===== src/rtl/hamming_tx.sv =====
// Hamming(12,8) transmitter: encodes an accepted byte (with optional single-bit error injection)
// and serialises start, 12 code bits LSB first, then stop bit(s), with tx driven from a flop.
module hamming_tx #(
  parameter int CLKS_PER_BIT = 4,
  parameter int STOP_BITS    = 1
) (
  input  logic        clk,
  input  logic        rst,
  input  logic [7:0]  in_data,
  input  logic        in_valid,
  output logic        in_ready,
  input  logic [3:0]  inj_pos,
  output logic        tx,
  output logic [11:0] code_out,
  output logic        busy,
  output logic        frame_done
);

  typedef enum logic [1:0] {IDLE, START, DATA, STOP} state_e;

  localparam logic [8:0] BIT_LAST  = 9'(CLKS_PER_BIT - 1);
  localparam logic [8:0] STOP_LAST = 9'(STOP_BITS * CLKS_PER_BIT - 1);

  state_e      state_q, state_d;
  logic [8:0]  tick_q, tick_d;
  logic [3:0]  bcnt_q, bcnt_d;
  logic [11:0] code_q, code_d;
  logic        tx_q, tx_d;
  logic [3:0]  bcnt_nxt;

  function automatic logic [11:0] encode(input logic [7:0] d, input logic [3:0] pos);
    logic [11:0] c;
    logic [3:0]  idx;
    c[2]  = d[0];
    c[4]  = d[1];
    c[5]  = d[2];
    c[6]  = d[3];
    c[8]  = d[4];
    c[9]  = d[5];
    c[10] = d[6];
    c[11] = d[7];
    c[0]  = d[0] ^ d[1] ^ d[3] ^ d[4] ^ d[6];
    c[1]  = d[0] ^ d[2] ^ d[3] ^ d[5] ^ d[6];
    c[3]  = d[1] ^ d[2] ^ d[3] ^ d[7];
    c[7]  = d[4] ^ d[5] ^ d[6] ^ d[7];
    // Positions 13..15 fall outside the codeword and leave it untouched
    idx = pos - 4'd1;
    if (pos != 4'd0 && pos <= 4'd12) c[idx] = ~c[idx];
    return c;
  endfunction

  assign bcnt_nxt = bcnt_q + 4'd1;

  always_comb begin
    state_d = state_q;
    tick_d  = tick_q;
    bcnt_d  = bcnt_q;
    code_d  = code_q;
    tx_d    = tx_q;
    case (state_q)
      IDLE: begin
        tx_d = 1'b1;
        if (in_valid) begin
          code_d  = encode(in_data, inj_pos);
          state_d = START;
          tick_d  = '0;
          tx_d    = 1'b0;
        end
      end
      START: begin
        if (tick_q == BIT_LAST) begin
          state_d = DATA;
          tick_d  = '0;
          bcnt_d  = '0;
          tx_d    = code_q[0];
        end else begin
          tick_d = tick_q + 9'd1;
        end
      end
      DATA: begin
        if (tick_q == BIT_LAST) begin
          tick_d = '0;
          if (bcnt_q == 4'd11) begin
            state_d = STOP;
            tx_d    = 1'b1;
          end else begin
            bcnt_d = bcnt_nxt;
            tx_d   = code_q[bcnt_nxt];
          end
        end else begin
          tick_d = tick_q + 9'd1;
        end
      end
      STOP: begin
        if (tick_q == STOP_LAST) begin
          state_d = IDLE;
          tick_d  = '0;
        end else begin
          tick_d = tick_q + 9'd1;
        end
      end
      default: state_d = IDLE;
    endcase
  end

  always_ff @(posedge clk or posedge rst) begin
    if (rst) begin
      state_q <= IDLE;
      tick_q  <= '0;
      bcnt_q  <= '0;
      code_q  <= '0;
      tx_q    <= 1'b1;
    end else begin
      state_q <= state_d;
      tick_q  <= tick_d;
      bcnt_q  <= bcnt_d;
      code_q  <= code_d;
      tx_q    <= tx_d;
    end
  end

  // Status outputs decode flops only, so reset reaches them without a clock edge
  assign in_ready   = (state_q == IDLE);
  assign busy       = (state_q != IDLE);
  assign frame_done = (state_q == STOP) && (tick_q == STOP_LAST);
  assign tx         = tx_q;
  assign code_out   = code_q;

endmodule


===== config.mk =====
export PLATFORM = asap7
export DESIGN_NAME = hamming_tx
export DESIGN_NICKNAME = d
export VERILOG_FILES = /design/src/rtl/hamming_tx.sv
export SDC_FILE = /design/constraint.sdc
export NUM_CORES = 1
export LEC_CHECK = 0
export ABC_AREA = 1
export CAP_MARGIN = 10
export CORE_MARGIN = 1
export CORE_UTILIZATION = 30
export CORNER = BC
export CTS_CLUSTER_DIAMETER = 20
export CTS_CLUSTER_SIZE = 8
export DETAILED_ROUTE_END_ITERATION = 8
export DONT_BUFFER_PORTS = 1
export PLACE_DENSITY_LB_ADDON = 0.25
export SLEW_MARGIN = 40
export SYNTH_ARGS = -nofsm -noshare
export SYNTH_HDL_FRONTEND = slang
export SYNTH_SLANG_ARGS = --single-unit

===== constraint.sdc =====
# times in ps, capacitances in fF
create_clock -name clk -period 215 [get_ports clk]
set_input_delay 10.75 -clock clk [delete_from_list [all_inputs] [get_ports clk]]
set_output_delay 10.75 -clock clk [all_outputs]
set_load 1 [all_outputs]

* Yosys cells after proc, flatten, opt, wreduce, memory -nomap -nowiden *
Cells that the tools add are included.
W data, S select, Z words.

cells by class
  $add $sub $neg = 3
  $mul = 0
  divide/modulo/power cells = 0
  $lt $le $gt $ge = 4
  equal/unequal tests = 11
  shift-type cells = 0
  multiplexer cells = 26
  bitwise logic cells = 15
  reductions and logical operators = 13

operators with widths
  kind                   count
  $mux W9                2
  $pmux W9 S2            1
  $xor A1 B1 Y1          14
  $bwmux W12             1
  $mux W12               1
  $mux W4                3
  $ne A2 B2 Y1 const B   6
  $lt A4 B5 Y1 const B   2
  $mux W2                5
  $add A9 B1 Y9 const B  1
  $eq A9 B2 Y1 const B   1
  $bmux W1 S4            2
  $pmux W2 S4            1
  $pmux W4 S2            1
  $mux W1                7
  $reduce_and A5 Y1      1
  $add A4 B1 Y4 const B  1
  $demux W1 S4           1
  $eq A2 B2 Y1 const B   2
  $eq A4 B4 Y1 const B   1
  $ge A4 B1 Y1 const B   1
  $le A4 B4 Y1 const B   1
  $reduce_and A4 Y1      1
  $reduce_bool A2 Y1     2
  other kinds (11)       13

word-level totals
  register bits after elaboration = 28
  latch bits = 0
  RAM bits = 0
  memory bits (read-only) = 0
  input port bits = 15
  memories kept = 0

* Longest topological paths before layout *
Gate-level depths: netlist of the first run.

  depth in word-level cells = 9
  mapped depth = 10

* Least setup slack after synthesis of the first run *
OpenSTA, ideal clock, no wires.

  kind = register to register
  start = register state_q[1]
  end = register tick_q[8]
  setup time = 14.8 ps
  arrival time = 175.9 ps
  path slack = 24.3 ps
  cell stages (with the launch flop) = 10
  buffers on the path = 1
  period minus slack after synthesis = 190.7 ps
  cells stage by stage = DFFASRHQNx1 -> BUFx2 -> AND2x2 -> NOR2x1 -> NAND2x1 -> NOR2x1 -> NAND2x1 -> NOR2x1 -> NOR2x1 -> AO21x1

on the way
  longest elaborated chain between the ends = 3
  elaborated cells between the ends (all ways) = 7
  those cells by class = 4 x eq/ne; 1 x mux; 2 x reduce/logical

ends and longest elaborated chain
  what                                                 RTL line  source
  start, declared                                      24        state_e state_q, state_d;
  start signal, assigned                               114       state_q <= state_d;
  $eq A2 B2 Y1 / $eq A2 B1 Y1 (equally long branches)  60        case (state_q)
  $reduce_or A3 Y1 (no source line)                    -
  $pmux W9 S2                                          60
  end signal, assigned                                 115       tick_q <= tick_d;
  end, declared                                        25        logic [8:0] tick_q, tick_d;

Parallel ways exist; a longest one is shown, timed or not.
A chain may end at the register's enable or synchronous reset.

* Worst setup path after layout of the first run *
  start = register state_q[1]
  end = register code_q[6], in the netlist code_out[6]

on the way
  longest elaborated chain between the ends = 2

ends and longest elaborated chain
  what                                RTL line  source
  $logic_not A2 Y1                    60
  $reduce_and A2 Y1 (no source line)  -
  end signal, assigned                117       code_q <= code_d;
  end, declared                       27        logic [11:0] code_q, code_d;

Every way passes these cells.

==> impl_metrics.sql, run 1 <==
INSERT INTO impl_metrics (metric_group, metric, value, unit) VALUES
('run_status', 'run_status', 'finished clean', ''),
('pwr', 'leakage', '23.6', 'nW'),
('clock_network', 'clk_pin_slew', '33', 'ps'),
('worst_setup_path', 'crit_path_max_delay_cell_type', 'DFFASRHQNx1_ASAP7_75t_R', ''),
('floorplanning', 'floorplan.initialDensity', '0.311', ''),
('floorplanning', 'design.die.area', '157', 'µm²'),
('synthesis', 'synth_cells', '275', ''),
('worst_setup_path', 'crit_path_cell_trace', 'BUFx3 -> AND3x1 -> INVx1 -> AO21x1 -> BUFx2 -> OAI21x1 -> BUFx2', ''),
('floorplanning', 'fp.dieH', '12.5', 'µm'),
('synthesis', 'seq_cells_post_synth', '28', ''),
('floorplanning', 'rows', '38', ''),
('worst_setup_path', 'worst_path_most_repeated_cell', 'BUFx2_ASAP7_75t_R', ''),
('detailed_routing', 'vias_per_cell', '6.09', ''),
('synthesis', 'avgSynthCellArea', '0.121', 'µm²'),
('worst_setup_path', 'crit_fanout', '14', ''),
('timing', 'setup_tns', '0', 'ps'),
('timing', 'layout_worst_path_cycle_share', '0.957', ''),
('detailed_routing', 'postRouteWirelength', '711', 'µm'),
('synthesis', 'synth_top_cells_by_count', 'INVx1_ASAP7_75t_R, AO21x1_ASAP7_75t_R, DFFASRHQNx1_ASAP7_75t_R', ''),
('synthesis', 'synth.distinct_cells', '31', ''),
('floorplanning', 'ios', '31', ''),
('cells_and_area', 'nets_finish', '352', ''),
('grt', 'grt_util_m4', '0.0119', ''),
('place', 'dp_cells', '371', ''),
('synthesis', 'ys_top_cells_by_area', 'DFFASRHQNx1_ASAP7_75t_R, AO21x1_ASAP7_75t_R, OAI21x1_ASAP7_75t_R, INVx1_ASAP7_75t_R, NOR2x1_ASAP7_75t_R', ''),
('detailed_routing', 'drcViolationCount', '0', ''),
('detailed_routing', 'detail_route.wl_per_cell', '1.73', 'µm'),
('grt', 'grt_usage', '0.0557', ''),
('clock_network', 'clock-sinks', '28', ''),
('cells_and_area', 'fraction_of_final_layout_cells_with_drive_strength_greater_than_1', '0.233', ''),
('timing', 'hold_viol', '0', ''),
('detailed_routing', 'drtPass1Iterations', '2', ''),
('worst_setup_path', 'timing.critical_path.to_type', 'register', ''),
('pwr', 'max-vdd-ir-drop', '2.08', 'mV'),
('clock_network', 'postCtsHoldBufs', '36', ''),
('timing', 'rsz0062_at_grt', 'false', ''),
('grt', 'number_of_global_route_vias_before_repair', '2277', ''),
('place', 'detailedPlacementHpwl', '541', 'µm'),
('grt', 'globalRoutem3Util', '0.107', ''),
('clock_network', 'cts_tree', 'built', ''),
('synthesis', 'synth_warnings', '1', ''),
('detailed_routing', 'drt_first_iter_violations', '41', ''),
('grt', 'grt-busiest-layer', 'M2', ''),
('floorplanning', 'core_area', '107', 'µm²'),
('clock_network', 'cts_root_buf', 'BUFx2_ASAP7_75t_R', ''),
('cells_and_area', 'finalNonFillerCells', '411', ''),
('synthesis', 'area_of_the_mapped_netlist', '33.4', 'µm²'),
('worst_setup_path', 'timing_worst_setup_path_type', 'reg2reg', ''),
('worst_setup_path', 'reg2reg_slack', '9', 'ps'),
('floorplanning', 'die_width', '12.5', 'µm'),
('worst_setup_path', 'critPathRequiredTime', '242', 'ps'),
('grt', 'grt_util_m2', '0.134', ''),
('worst_setup_path', 'regToRegEndpoint', 'code_out[6]$_DFFE_PP0P_', ''),
('synthesis', 'ys.flop_type', 'DFFASRHQNx1_ASAP7_75t_R', ''),
('min_path', 'min_to', 'code_out[0]$_DFFE_PP0P_', ''),
('place', 'io_buffers', '0', ''),
('cells_and_area', 'antenna-diode-count', '0', ''),
('clock_network', 'post-cts-setup-buffer-count', '0', ''),
('timing', 'worst_max_slew_pin_slew', '95.4', 'ps'),
('grt', 'grt_max_degree', '18', ''),
('grt', 'grt.overflow.total', '0', ''),
('synthesis', 'ys_seq_area_frac', '0.318', ''),
('flow_run', 'timing.max_cap.violations', '0', ''),
('detailed_routing', 'detailroute.via_count', '2504', ''),
('synthesis', 'synth_top_cell_by_area', 'DFFASRHQNx1_ASAP7_75t_R', ''),
('min_path', 'holdCritStartpoint', 'in_valid', ''),
('clock_network', 'worstSkewPairLatency', '38', 'ps'),
('timing', 'clock_skew', '3.52', 'ps'),
('detailed_routing', 'antenna_nets_post_route', '0', ''),
('timing', 'timing.final.setup_violations', '0', ''),
('cells_and_area', 'n_fill_cell', '581', '');
where the power goes:
part	switching, W	internal, W	leakage [nW]
Combinational	0.0000503	0.0000348	20.1
Clock	0.0000574	0.0000193	0.130
Sequential	0	0.000148	3.39
worst max-delay path: cells and delay by family (launching register included):
| kind | cells | cell delay (ps) |
|---|---|---|
| and+or+nand+nor | 1 | 27 |
| DFF | 1 | 48 |
| AOI/OAI and AO/OA | 2 | 32 |
| buffers and inverters | 4 | 82 |
logic make-up (layout without fill, tap and decap cells):
group                    after synthesis  in the layout  synth area share
XOR/XNOR                              14             14            0.0686
other                                  1             28           0.00131
flip-flops                            28             28             0.318
adder cells (fa/ha/maj)                1              1           0.00393
buffers and inverters                 63             96            0.0991
AO/OA/AOI/OAI                         92             92             0.298
AND/OR/NAND/NOR                       76             76             0.211
cell type report:
class	count	area [µm²]	share of cell area
flip-flops and latches	28	10.6	0.271
well taps	76	2.22	0.0566
repair buffers	43	3.28	0.0838
inverters	50	2.19	0.0558
multi-input cells	183	19.4	0.496
clock buffers	3	0.219	0.00558
tie cells	28	1.22	0.0313
per-layer routing:
layer | part of all wire | wire length, µm
M5 | 0.031 | 22
M7 | 0 | 0
M2 | 0.41 | 289
M6 | 0 | 0
M4 | 0.072 | 51
M3 | 0.49 | 348
state kept, by name (all words and copies together), names as in the netlist:
signal,cells
code_out,12
tick_q,9
bcnt_q,4
state_q,2
tx,1
cell usage in the layout, fill, tap and decap left out, drive strengths merged:
| master | netlist | final |
|---|---|---|
| NOR3 | 1 | 1 |
| XOR2 | 12 | 12 |
| NAND3 | 1 | 1 |
| NOR2 | 24 | 24 |
| MAJ | 1 | 1 |
| NAND2 | 21 | 21 |
| OA22 | 4 | 4 |
| OA21 | 7 | 7 |
| DFFASRHQN | 28 | 28 |
| OAI21 | 22 | 22 |
| AO22 | 1 | 1 |
| AND2 | 6 | 6 |
| AOI21 | 15 | 15 |
| OAI22 | 4 | 4 |
| OA211 | 1 | 1 |
| AO21 | 35 | 35 |
| OR3 | 1 | 1 |
| AND4 | 2 | 2 |
| INV | 50 | 50 |
| BUF | 13 | 46 |
| AO32 | 2 | 2 |
| AND3 | 13 | 13 |
| XNOR2 | 2 | 2 |
| AND5 | 1 | 1 |
| AOI221 | 1 | 1 |
| TIEHI | 1 | 28 |
| OR4 | 6 | 6 |
how the worst max path moves through the flow:
stage                      startpoint                       to  slack (ps)
4_1_cts        state_q[1]$_DFFE_PP0P_  code_out[6]$_DFFE_PP0P_          10
3_3_place_gp    tick_q[0]$_DFFE_PP0P_    tick_q[8]$_DFFE_PP0P_          29
2_1_floorplan  state_q[1]$_DFFE_PP0P_    tick_q[8]$_DFFE_PP0P_          24
6_report       state_q[1]$_DFFE_PP0P_  code_out[6]$_DFFE_PP0P_           9
3_5_place_dp    tick_q[0]$_DFFE_PP0P_    tick_q[8]$_DFFE_PP0P_          28
5_1_grt        state_q[1]$_DFFE_PP0P_  code_out[6]$_DFFE_PP0P_           4
metrics by stage:
stage / total power, W / area, µm² / utilization / hold WS (ps) / worst slack [ps]
2_1_floorplan: 0.000224 / 34.6 / - / 22.8 / 24.3
3_3_place_gp: 0.000224 / 36.2 / 0.337 / 22.0 / 29.4
3_5_place_dp: 0.000224 / 36.2 / 0.337 / 21.7 / 28.3
4_1_cts: 0.000311 / 39.1 / 0.364 / 0.675 / 9.89
5_1_grt: 0.000322 / 39.2 / 0.364 / 1.73 / 4.42
6_report: 0.000309 / 39.2 / 0.364 / 2.78 / 9.14
(Power assumes the default switching activity.)
==> inputs of run 2 (changes only) <==
--- a/config.mk
+++ b/config.mk
@@ -7,6 +7,7 @@
 export LEC_CHECK = 0
 export ABC_AREA = 1
 export CAP_MARGIN = 10
+export CORE_ASPECT_RATIO = 1.1
 export CORE_MARGIN = 1
 export CORE_UTILIZATION = 30
 export CORNER = BC
==> run 2 against run 1 <==
  * Worst setup slack gained 4.4 ps
  * Sequential share of layout area grew 0.091 points
  * Critical path type unchanged
  * First-iteration DRC count grew 80%
  * Total power grew 4.3%
  * Clock-buffer cell count is the same
  * Critical endpoint is now code_out[10]$_DFFE_PP0P_
  * Sequential power is essentially flat
  * Final area shrank 0.34%
  * Largest cell class unchanged
==> impl_metrics.sql, run 2 (synthesis results as in run 1) <==
INSERT INTO impl_metrics (metric_group, metric, value, unit) VALUES
('worst_setup_path', 'critical_path.max_stage_delay', '46', 'ps'),
('pwr', 'clock_power_share', '0.284', ''),
('pwr', 'net_switching_power', '0.000107', 'W'),
('floorplanning', 'design.die.area', '158', 'µm²'),
('floorplanning', 'die_width', '12.1', 'µm'),
('place', 'placed_area', '36.4', 'µm²'),
('worst_setup_path', 'reg2reg_slack', '14', 'ps'),
('detailed_routing', 'postRouteWirelength', '683', 'µm'),
('worst_setup_path', 'critPathTopFamily', 'buffers and inverters', ''),
('clock_network', 'worstSkewPairLatency', '42', 'ps'),
('floorplanning', 'fp.dieH', '13.1', 'µm'),
('grt', 'grt-busiest-layer', 'M2', ''),
('clock_network', 'post-cts-setup-buffer-count', '0', ''),
('cells_and_area', 'nets_finish', '348', ''),
('worst_setup_path', 'timing_worst_setup_path_type', 'reg2reg', ''),
('timing', 'rsz0062_at_grt', 'false', ''),
('worst_setup_path', 'crit_fanout', '14', ''),
('timing', 'hold_viol', '0', ''),
('place', 'io_buffers', '0', ''),
('timing', 'layout_worst_path_cycle_share', '0.937', ''),
('cells_and_area', 'antenna-diode-count', '0', ''),
('run_status', 'run_status', 'finished clean', ''),
('floorplanning', 'rows', '40', ''),
('floorplanning', 'core_area', '108', 'µm²'),
('worst_setup_path', 'worstSetupEndpoint', 'code_out[10]$_DFFE_PP0P_', ''),
('cells_and_area', 'fraction_of_final_layout_cells_with_drive_strength_greater_than_1', '0.224', ''),
('cells_and_area', 'utilization_after_layout', '0.362', ''),
('place', 'detailedPlacementHpwl', '546', 'µm'),
('place', 'place_congestion', '0.531', ''),
('pwr', 'internal_power', '0.000215', 'W'),
('clock_network', 'cts_buffers', '3', ''),
('grt', 'grt_usage', '0.0561', ''),
('worst_setup_path', 'startpoint_types', 'register', ''),
('min_path', 'hold_path.class', 'in2reg', ''),
('worst_setup_path', 'cp-startpoint', 'state_q[1]$_DFFE_PP0P_', ''),
('clock_network', 'cts_max_path_buffers', '2', ''),
('timing', 'finalCriticalPeriod', '201', 'ps'),
('detailed_routing', 'drcViolationCount', '0', ''),
('detailed_routing', 'vias_per_cell', '5.97', ''),
('cells_and_area', 'area.growth.synth_to_final', '16.9', '%'),
('detailed_routing', 'detail_route.wl_per_cell', '1.66', 'µm'),
('detailed_routing', 'drt_first_iter_violations', '74', ''),
('flow_run', 'timing.max_cap.violations', '0', ''),
('floorplanning', 'ios', '31', ''),
('floorplanning', 'floorplan.initialDensity', '0.309', ''),
('timing', 'clock_skew', '3.22', 'ps'),
('grt', 'grt_util_m2', '0.128', ''),
('grt', 'grt_max_degree', '20', ''),
('worst_setup_path', 'timing.critical_path.to_type', 'register', ''),
('clock_network', 'clock_tree.htree_level_count', '1', ''),
('timing', 'finalMaxSlewViolations', '0', ''),
('grt', 'first_pass_grt_wire_length', '1140', 'µm'),
('pwr', 'pwr_density_cell', '8270', 'nW/µm²'),
('worst_setup_path', 'crit_path_cell_trace', 'BUFx3 -> AND3x1 -> INVx1 -> AO21x1 -> BUFx2 -> OAI21x1 -> BUFx2', ''),
('clock_network', 'clk_pin_slew', '23', 'ps'),
('clock_network', 'clock-sinks', '28', ''),
('cells_and_area', 'most-common-layout-cells', 'INVx1_ASAP7_75t_R, AO21x1_ASAP7_75t_R, BUFx2_ASAP7_75t_R', ''),
('worst_setup_path', 'worst_path_most_repeated_cell', 'BUFx2_ASAP7_75t_R', ''),
('pwr', 'sw_frac_of_total', '0.333', ''),
('grt', 'grt.overflow.total', '0', ''),
('cells_and_area', 'largest_reg_flops', '12', ''),
('detailed_routing', 'antenna_nets_post_route', '0', ''),
('worst_setup_path', 'crit_path_max_delay_cell_type', 'DFFASRHQNx1_ASAP7_75t_R', ''),
('pwr', 'leakage', '23.2', 'nW'),
('detailed_routing', 'detailroute.via_count', '2455', ''),
('timing', 'timing.final.setup_violations', '0', ''),
('worst_setup_path', 'timing.critical_path.buf_inv', '4', ''),
('timing', 'relSlewSlack', '0.706', ''),
('clock_network', 'cts_tree', 'built', ''),
('worst_setup_path', 'critPathRequiredTime', '247', 'ps'),
('pwr', 'max-vdd-ir-drop', '2.08', 'mV'),
('timing', 'setup_tns', '0', 'ps'),
('cells_and_area', 'mostFrequentLayoutCell', 'INVx1_ASAP7_75t_R', ''),
('timing', 'fmax', '4.96', 'GHz'),
('grt', 'grt_util_m4', '0.0125', ''),
('detailed_routing', 'drtPass1Iterations', '3', ''),
('timing', 'worst_max_slew_pin_slew', '94.2', 'ps'),
('worst_setup_path', 'regToRegEndpoint', 'code_out[10]$_DFFE_PP0P_', ''),
('cells_and_area', 'finalInstanceArea', '39.0', 'µm²'),
('worst_setup_path', 'r2r-start', 'state_q[1]$_DFFE_PP0P_', ''),
('pwr', 'seq_power_share', '0.457', ''),
('grt', 'globalRoutem3Util', '0.112', ''),
('worst_setup_path', 'timing.reg2reg.worst_path_depth', '7', ''),
('worst_setup_path', 'worst_ep_arrival_time', '234', 'ps'),
('grt', 'number_of_global_route_vias_before_repair', '2346', ''),
('clock_network', 'cts_root_buf', 'BUFx4_ASAP7_75t_R', ''),
('pwr', 'share_comb_of_total_power', '0.259', ''),
('worst_setup_path', 'cp.depth', '7', '');
## run 2: what timing repair did
item,in CTS,in global routing
hold endpoints to repair,25,0
setup endpoints to repair,0,0
hold buffers,32,0
gates resized for setup,0,0
## run 2: metrics by stage
stage | hold WS (ps) | worst slack, ps | total power [W] | std cells
after floorplan | 22.8 | 24.3 | 0.000224 | 302
after global placement | 13.7 | 33.4 | 0.000223 | 376
after detailed placement | 14.7 | 31.2 | 0.000223 | 376
after CTS | 1.13 | 15.5 | 0.000325 | 411
after global routing | 1.51 | 9.16 | 0.000335 | 411
final | 1.04 | 13.5 | 0.000323 | 411
## run 2: how the worst min path moves through the flow
stage | startpoint | end | slack, ps | cells past startpoint
finish | in_valid | code_out[0]$_DFFE_PP0P_ | 1 | 3
global route | in_valid | code_out[0]$_DFFE_PP0P_ | 2 | 3
CTS | inj_pos[1] | code_out[2]$_DFFE_PP0P_ | 1 | 4
detailed placement | rst | state_q[0]$_DFFE_PP0P_ | 15 | 1
global placement | rst | state_q[0]$_DFFE_PP0P_ | 14 | 1
floorplan | in_data[2] | code_out[5]$_DFFE_PP0P_ | 23 | 3
## run 2: worst register-to-register path: cells and delay by family (launching register included)
| family | cells | stage delay [ps] |
|---|---|---|
| buffers and inverters | 4 | 83 |
| flip-flops | 1 | 46 |
| AO/OA/AOI/OAI | 2 | 35 |
| AND/OR/NAND/NOR | 1 | 28 |
## run 2: power by group through the flow
stage	combinational [W]	clock (W)	sequential (W)
6_report	0.0000836	0.0000916	0.000148
5_1_grt	0.0000884	0.0000987	0.000148
4_1_cts	0.0000838	0.0000940	0.000148
3_5_place_dp	0.0000707	0	0.000152
3_3_place_gp	0.0000705	0	0.000152
2_1_floorplan	0.0000716	0	0.000153
## run 2: per-layer routing
metal | wire, µm | share of wire
M2 | 284 | 0.42
M3 | 332 | 0.49
M4 | 36 | 0.053
M5 | 30 | 0.044
M6 | 0 | 0
M7 | 0 | 0
## run 2: area by class of cell
cell class | count | area, µm²
fill | 581 | 68.9
multi-input combinational | 183 | 19.4
sequential | 28 | 10.6
timing repair buffer | 39 | 2.95
tap | 80 | 2.33
inverter | 50 | 2.19
tie | 28 | 1.22
clock buffer | 3 | 0.306
==> inputs of run 3 (changes only) <==
--- a/config.mk
+++ b/config.mk
@@ -6,6 +6,7 @@
 export NUM_CORES = 1
 export LEC_CHECK = 0
 export ABC_AREA = 1
+export BUFFER_PORTS_ARGS = -buffer_cell BUFx2_ASAP7_75t_R
 export CAP_MARGIN = 10
 export CORE_ASPECT_RATIO = 1.1
 export CORE_MARGIN = 1
@@ -14,7 +15,6 @@
 export CTS_CLUSTER_DIAMETER = 20
 export CTS_CLUSTER_SIZE = 8
 export DETAILED_ROUTE_END_ITERATION = 8
-export DONT_BUFFER_PORTS = 1
 export PLACE_DENSITY_LB_ADDON = 0.25
 export SLEW_MARGIN = 40
 export SYNTH_ARGS = -nofsm -noshare
==> run 3 against run 2 <==
  * Sequential power barely moved
  * First-iteration DRC count is 28% lower
  * Clock skew is 0.63 ps higher
  * Critical endpoint is now frame_done
==> impl_metrics.sql, run 3 (synthesis results as in run 1) <==
INSERT INTO impl_metrics (metric_group, metric, value, unit) VALUES
('run_status', 'run_status', 'finished clean', ''),
('worst_setup_path', 'worst_ep_arrival_time', '196', 'ps'),
('worst_setup_path', 'crit_path_max_delay_cell_type', 'DFFASRHQNx1_ASAP7_75t_R', ''),
('worst_setup_path', 'timing.reg2reg.worst_path_depth', '7', ''),
('grt', 'grt.overflow.total', '0', ''),
('timing', 'worst_hold_slack', '1.05', 'ps'),
('clock_network', 'cts_max_path_buffers', '2', ''),
('place', 'io_buffers', '30', ''),
('cells_and_area', 'antenna-diode-count', '0', ''),
('worst_setup_path', 'reg2reg_slack', '22', 'ps'),
('clock_network', 'cts_root_buf', 'BUFx4_ASAP7_75t_R', ''),
('pwr', 'internal_power', '0.000217', 'W'),
('floorplanning', 'design.die.area', '158', 'µm²'),
('floorplanning', 'floorplan.initialDensity', '0.309', ''),
('min_path', 'hold_path.class', 'in2reg', ''),
('detailed_routing', 'vias_per_cell', '5.74', ''),
('pwr', 'share_comb_of_total_power', '0.262', ''),
('grt', 'grt_max_degree', '19', ''),
('timing', 'clock_skew', '3.85', 'ps'),
('detailed_routing', 'detailroute.via_count', '2407', ''),
('min_path', 'holdCritStartpoint', 'in_data[1]', ''),
('place', 'place_congestion', '0.539', ''),
('cells_and_area', 'mostFrequentLayoutCell', 'INVx1_ASAP7_75t_R', ''),
('timing', 'timing.final.setup_violations', '0', ''),
('timing', 'worst_max_slew_pin_slew', '117', 'ps'),
('worst_setup_path', 'worst_path_most_repeated_cell', 'AND3x1_ASAP7_75t_R', ''),
('worst_setup_path', 'crit_path_cell_trace', 'AND4x1 -> AND3x1 -> BUFx3 -> AND3x1 -> BUFx2', ''),
('clock_network', 'cts_tree', 'built', ''),
('detailed_routing', 'postRouteWirelength', '660', 'µm'),
('timing', 'finalCriticalPeriod', '207', 'ps'),
('worst_setup_path', 'critPathTopFamily', 'simple AND/OR/NAND/NOR gates', ''),
('timing', 'relSlewSlack', '0.634', ''),
('cells_and_area', 'most-common-layout-cells', 'INVx1_ASAP7_75t_R, BUFx2_ASAP7_75t_R, AO21x1_ASAP7_75t_R', ''),
('pwr', 'net_switching_power', '0.000120', 'W'),
('cells_and_area', 'fraction_of_final_layout_cells_with_drive_strength_greater_than_1', '0.245', ''),
('clock_network', 'clk_pin_slew', '24', 'ps'),
('grt', 'first_pass_grt_wire_length', '1110', 'µm'),
('worst_setup_path', 'timing_worst_setup_path_type', 'reg2out', ''),
('pwr', 'leakage', '24.1', 'nW'),
('flow_run', 'timing.max_cap.violations', '0', ''),
('clock_network', 'worstSkewPairLatency', '43', 'ps'),
('timing', 'finalMaxSlewViolations', '0', ''),
('worst_setup_path', 'r2r-start', 'tick_q[1]$_DFFE_PP0P_', ''),
('worst_setup_path', 'startpoint_types', 'register', ''),
('timing', 'setup_tns', '0', 'ps'),
('timing', 'fmax', '4.83', 'GHz'),
('timing', 'rsz0062_at_grt', 'false', ''),
('detailed_routing', 'drcViolationCount', '0', ''),
('cells_and_area', 'area.growth.synth_to_final', '18.9', '%'),
('pwr', 'clock_power_share', '0.300', ''),
('clock_network', 'clock_tree.htree_level_count', '1', ''),
('pwr', 'sw_frac_of_total', '0.355', ''),
('clock_network', 'cts_buffers', '3', ''),
('detailed_routing', 'antenna_nets_post_route', '0', ''),
('pwr', 'seq_power_share', '0.438', ''),
('floorplanning', 'rows', '40', ''),
('min_path', 'min_to', 'code_out[4]$_DFFE_PP0P_', ''),
('floorplanning', 'die_width', '12.1', 'µm'),
('cells_and_area', 'nets_finish', '355', ''),
('detailed_routing', 'drtPass1Iterations', '4', ''),
('place', 'detailedPlacementHpwl', '539', 'µm'),
('timing', 'layout_worst_path_cycle_share', '0.963', ''),
('worst_setup_path', 'crit_fanout', '6', ''),
('detailed_routing', 'drt_first_iter_violations', '53', ''),
('pwr', 'max-vdd-ir-drop', '2.35', 'mV'),
('worst_setup_path', 'critPathRequiredTime', '204', 'ps'),
('worst_setup_path', 'timing.critical_path.buf_inv', '2', ''),
('floorplanning', 'fp.dieH', '13.1', 'µm'),
('worst_setup_path', 'timing.critical_path.to_type', 'primary output', ''),
('floorplanning', 'core_area', '108', 'µm²'),
('pwr', 'pwr_density_cell', '8490', 'nW/µm²'),
('floorplanning', 'ios', '31', ''),
('cells_and_area', 'utilization_after_layout', '0.368', ''),
('worst_setup_path', 'regToRegEndpoint', 'tick_q[8]$_DFFE_PP0P_', ''),
('timing', 'hold_viol', '0', ''),
('grt', 'grt_usage', '0.0543', ''),
('grt', 'number_of_global_route_vias_before_repair', '2349', ''),
('cells_and_area', 'largest_reg_flops', '12', ''),
('clock_network', 'clock-sinks', '28', ''),
('detailed_routing', 'detail_route.wl_per_cell', '1.58', 'µm'),
('worst_setup_path', 'critical_path.max_stage_delay', '55', 'ps'),
('min_path', 'min_delay_path_depth', '4', '');
run 3: final cells by class:
class	instances	area [µm²]
Clock buffer	3	0.306
Fill cell	568	68.2
Inverter	50	2.19
Timing Repair Buffer	46	3.48
Multi-Input combinational cell	183	19.5
Tap cell	80	2.33
Clock inverter	1	0.0729
Sequential cell	28	10.6
Tie cell	28	1.22
run 3: how the worst max path moves through the flow:
stage	from	end	cells after the start
detailed placement	inj_pos[1]	code_out[11]$_DFFE_PP0P_	9
finish	tick_q[2]$_DFFE_PP0P_	frame_done	5
global placement	inj_pos[1]	code_out[6]$_DFFE_PP0P_	9
floorplan	state_q[1]$_DFFE_PP0P_	tick_q[8]$_DFFE_PP0P_	9
global route	tick_q[2]$_DFFE_PP0P_	frame_done	5
CTS	tick_q[0]$_DFFE_PP0P_	frame_done	6
run 3: per-stage QoR:
stage	area (µm²)	power, W	std cells	worst slack [ps]
after CTS	39.6	0.000340	418	2.93
final	39.7	0.000337	419	7.90
after global placement	38.7	0.000238	407	28.4
after detailed placement	38.7	0.000238	407	27.3
after global routing	39.7	0.000349	419	0.692
after floorplan	34.6	0.000224	302	24.3
run 3: power by group through the flow:
stage / Combinational (W) / Clock [W] / Sequential (W)
floorplan: 0.0000716 / 0 / 0.000153
global route: 0.0000929 / 0.000108 / 0.000148
global placement: 0.0000856 / 0 / 0.000152
CTS: 0.0000885 / 0.000104 / 0.000148
finish: 0.0000882 / 0.000101 / 0.000148
detailed placement: 0.0000858 / 0 / 0.000152
run 3: what timing repair did:
item / CTS / global route
hold endpoints to repair: 22 / 0
setup buffers: 0 / 1
hold buffers: 7 / 0
gates resized for setup: 0 / 1
endpoints found under the setup margin: 0 / 1
run 3: worst reg2reg max path: stages (launching register included):
cell	delay, ps
DFFASRHQNx1_ASAP7_75t_R	58
OR4x1_ASAP7_75t_R	36
NOR2x1_ASAP7_75t_R	13
NAND2x1_ASAP7_75t_R	13
NOR2x1_ASAP7_75t_R	16
NAND2x1_ASAP7_75t_R	14
NOR2x1_ASAP7_75t_R	16
AO21x1_ASAP7_75t_R	16
run 3: layer usage:
metal | routed length (µm) | vias up | GRT usage
M1 | - | 998 | -
M5 | 20 | 0 | 0.0198
M3 | 335 | 70 | 0.113
M2 | 281 | 1322 | 0.124
M4 | 23 | 17 | 0.00676
M6 | 0 | 0 | 0
M7 | 0 | - | 0
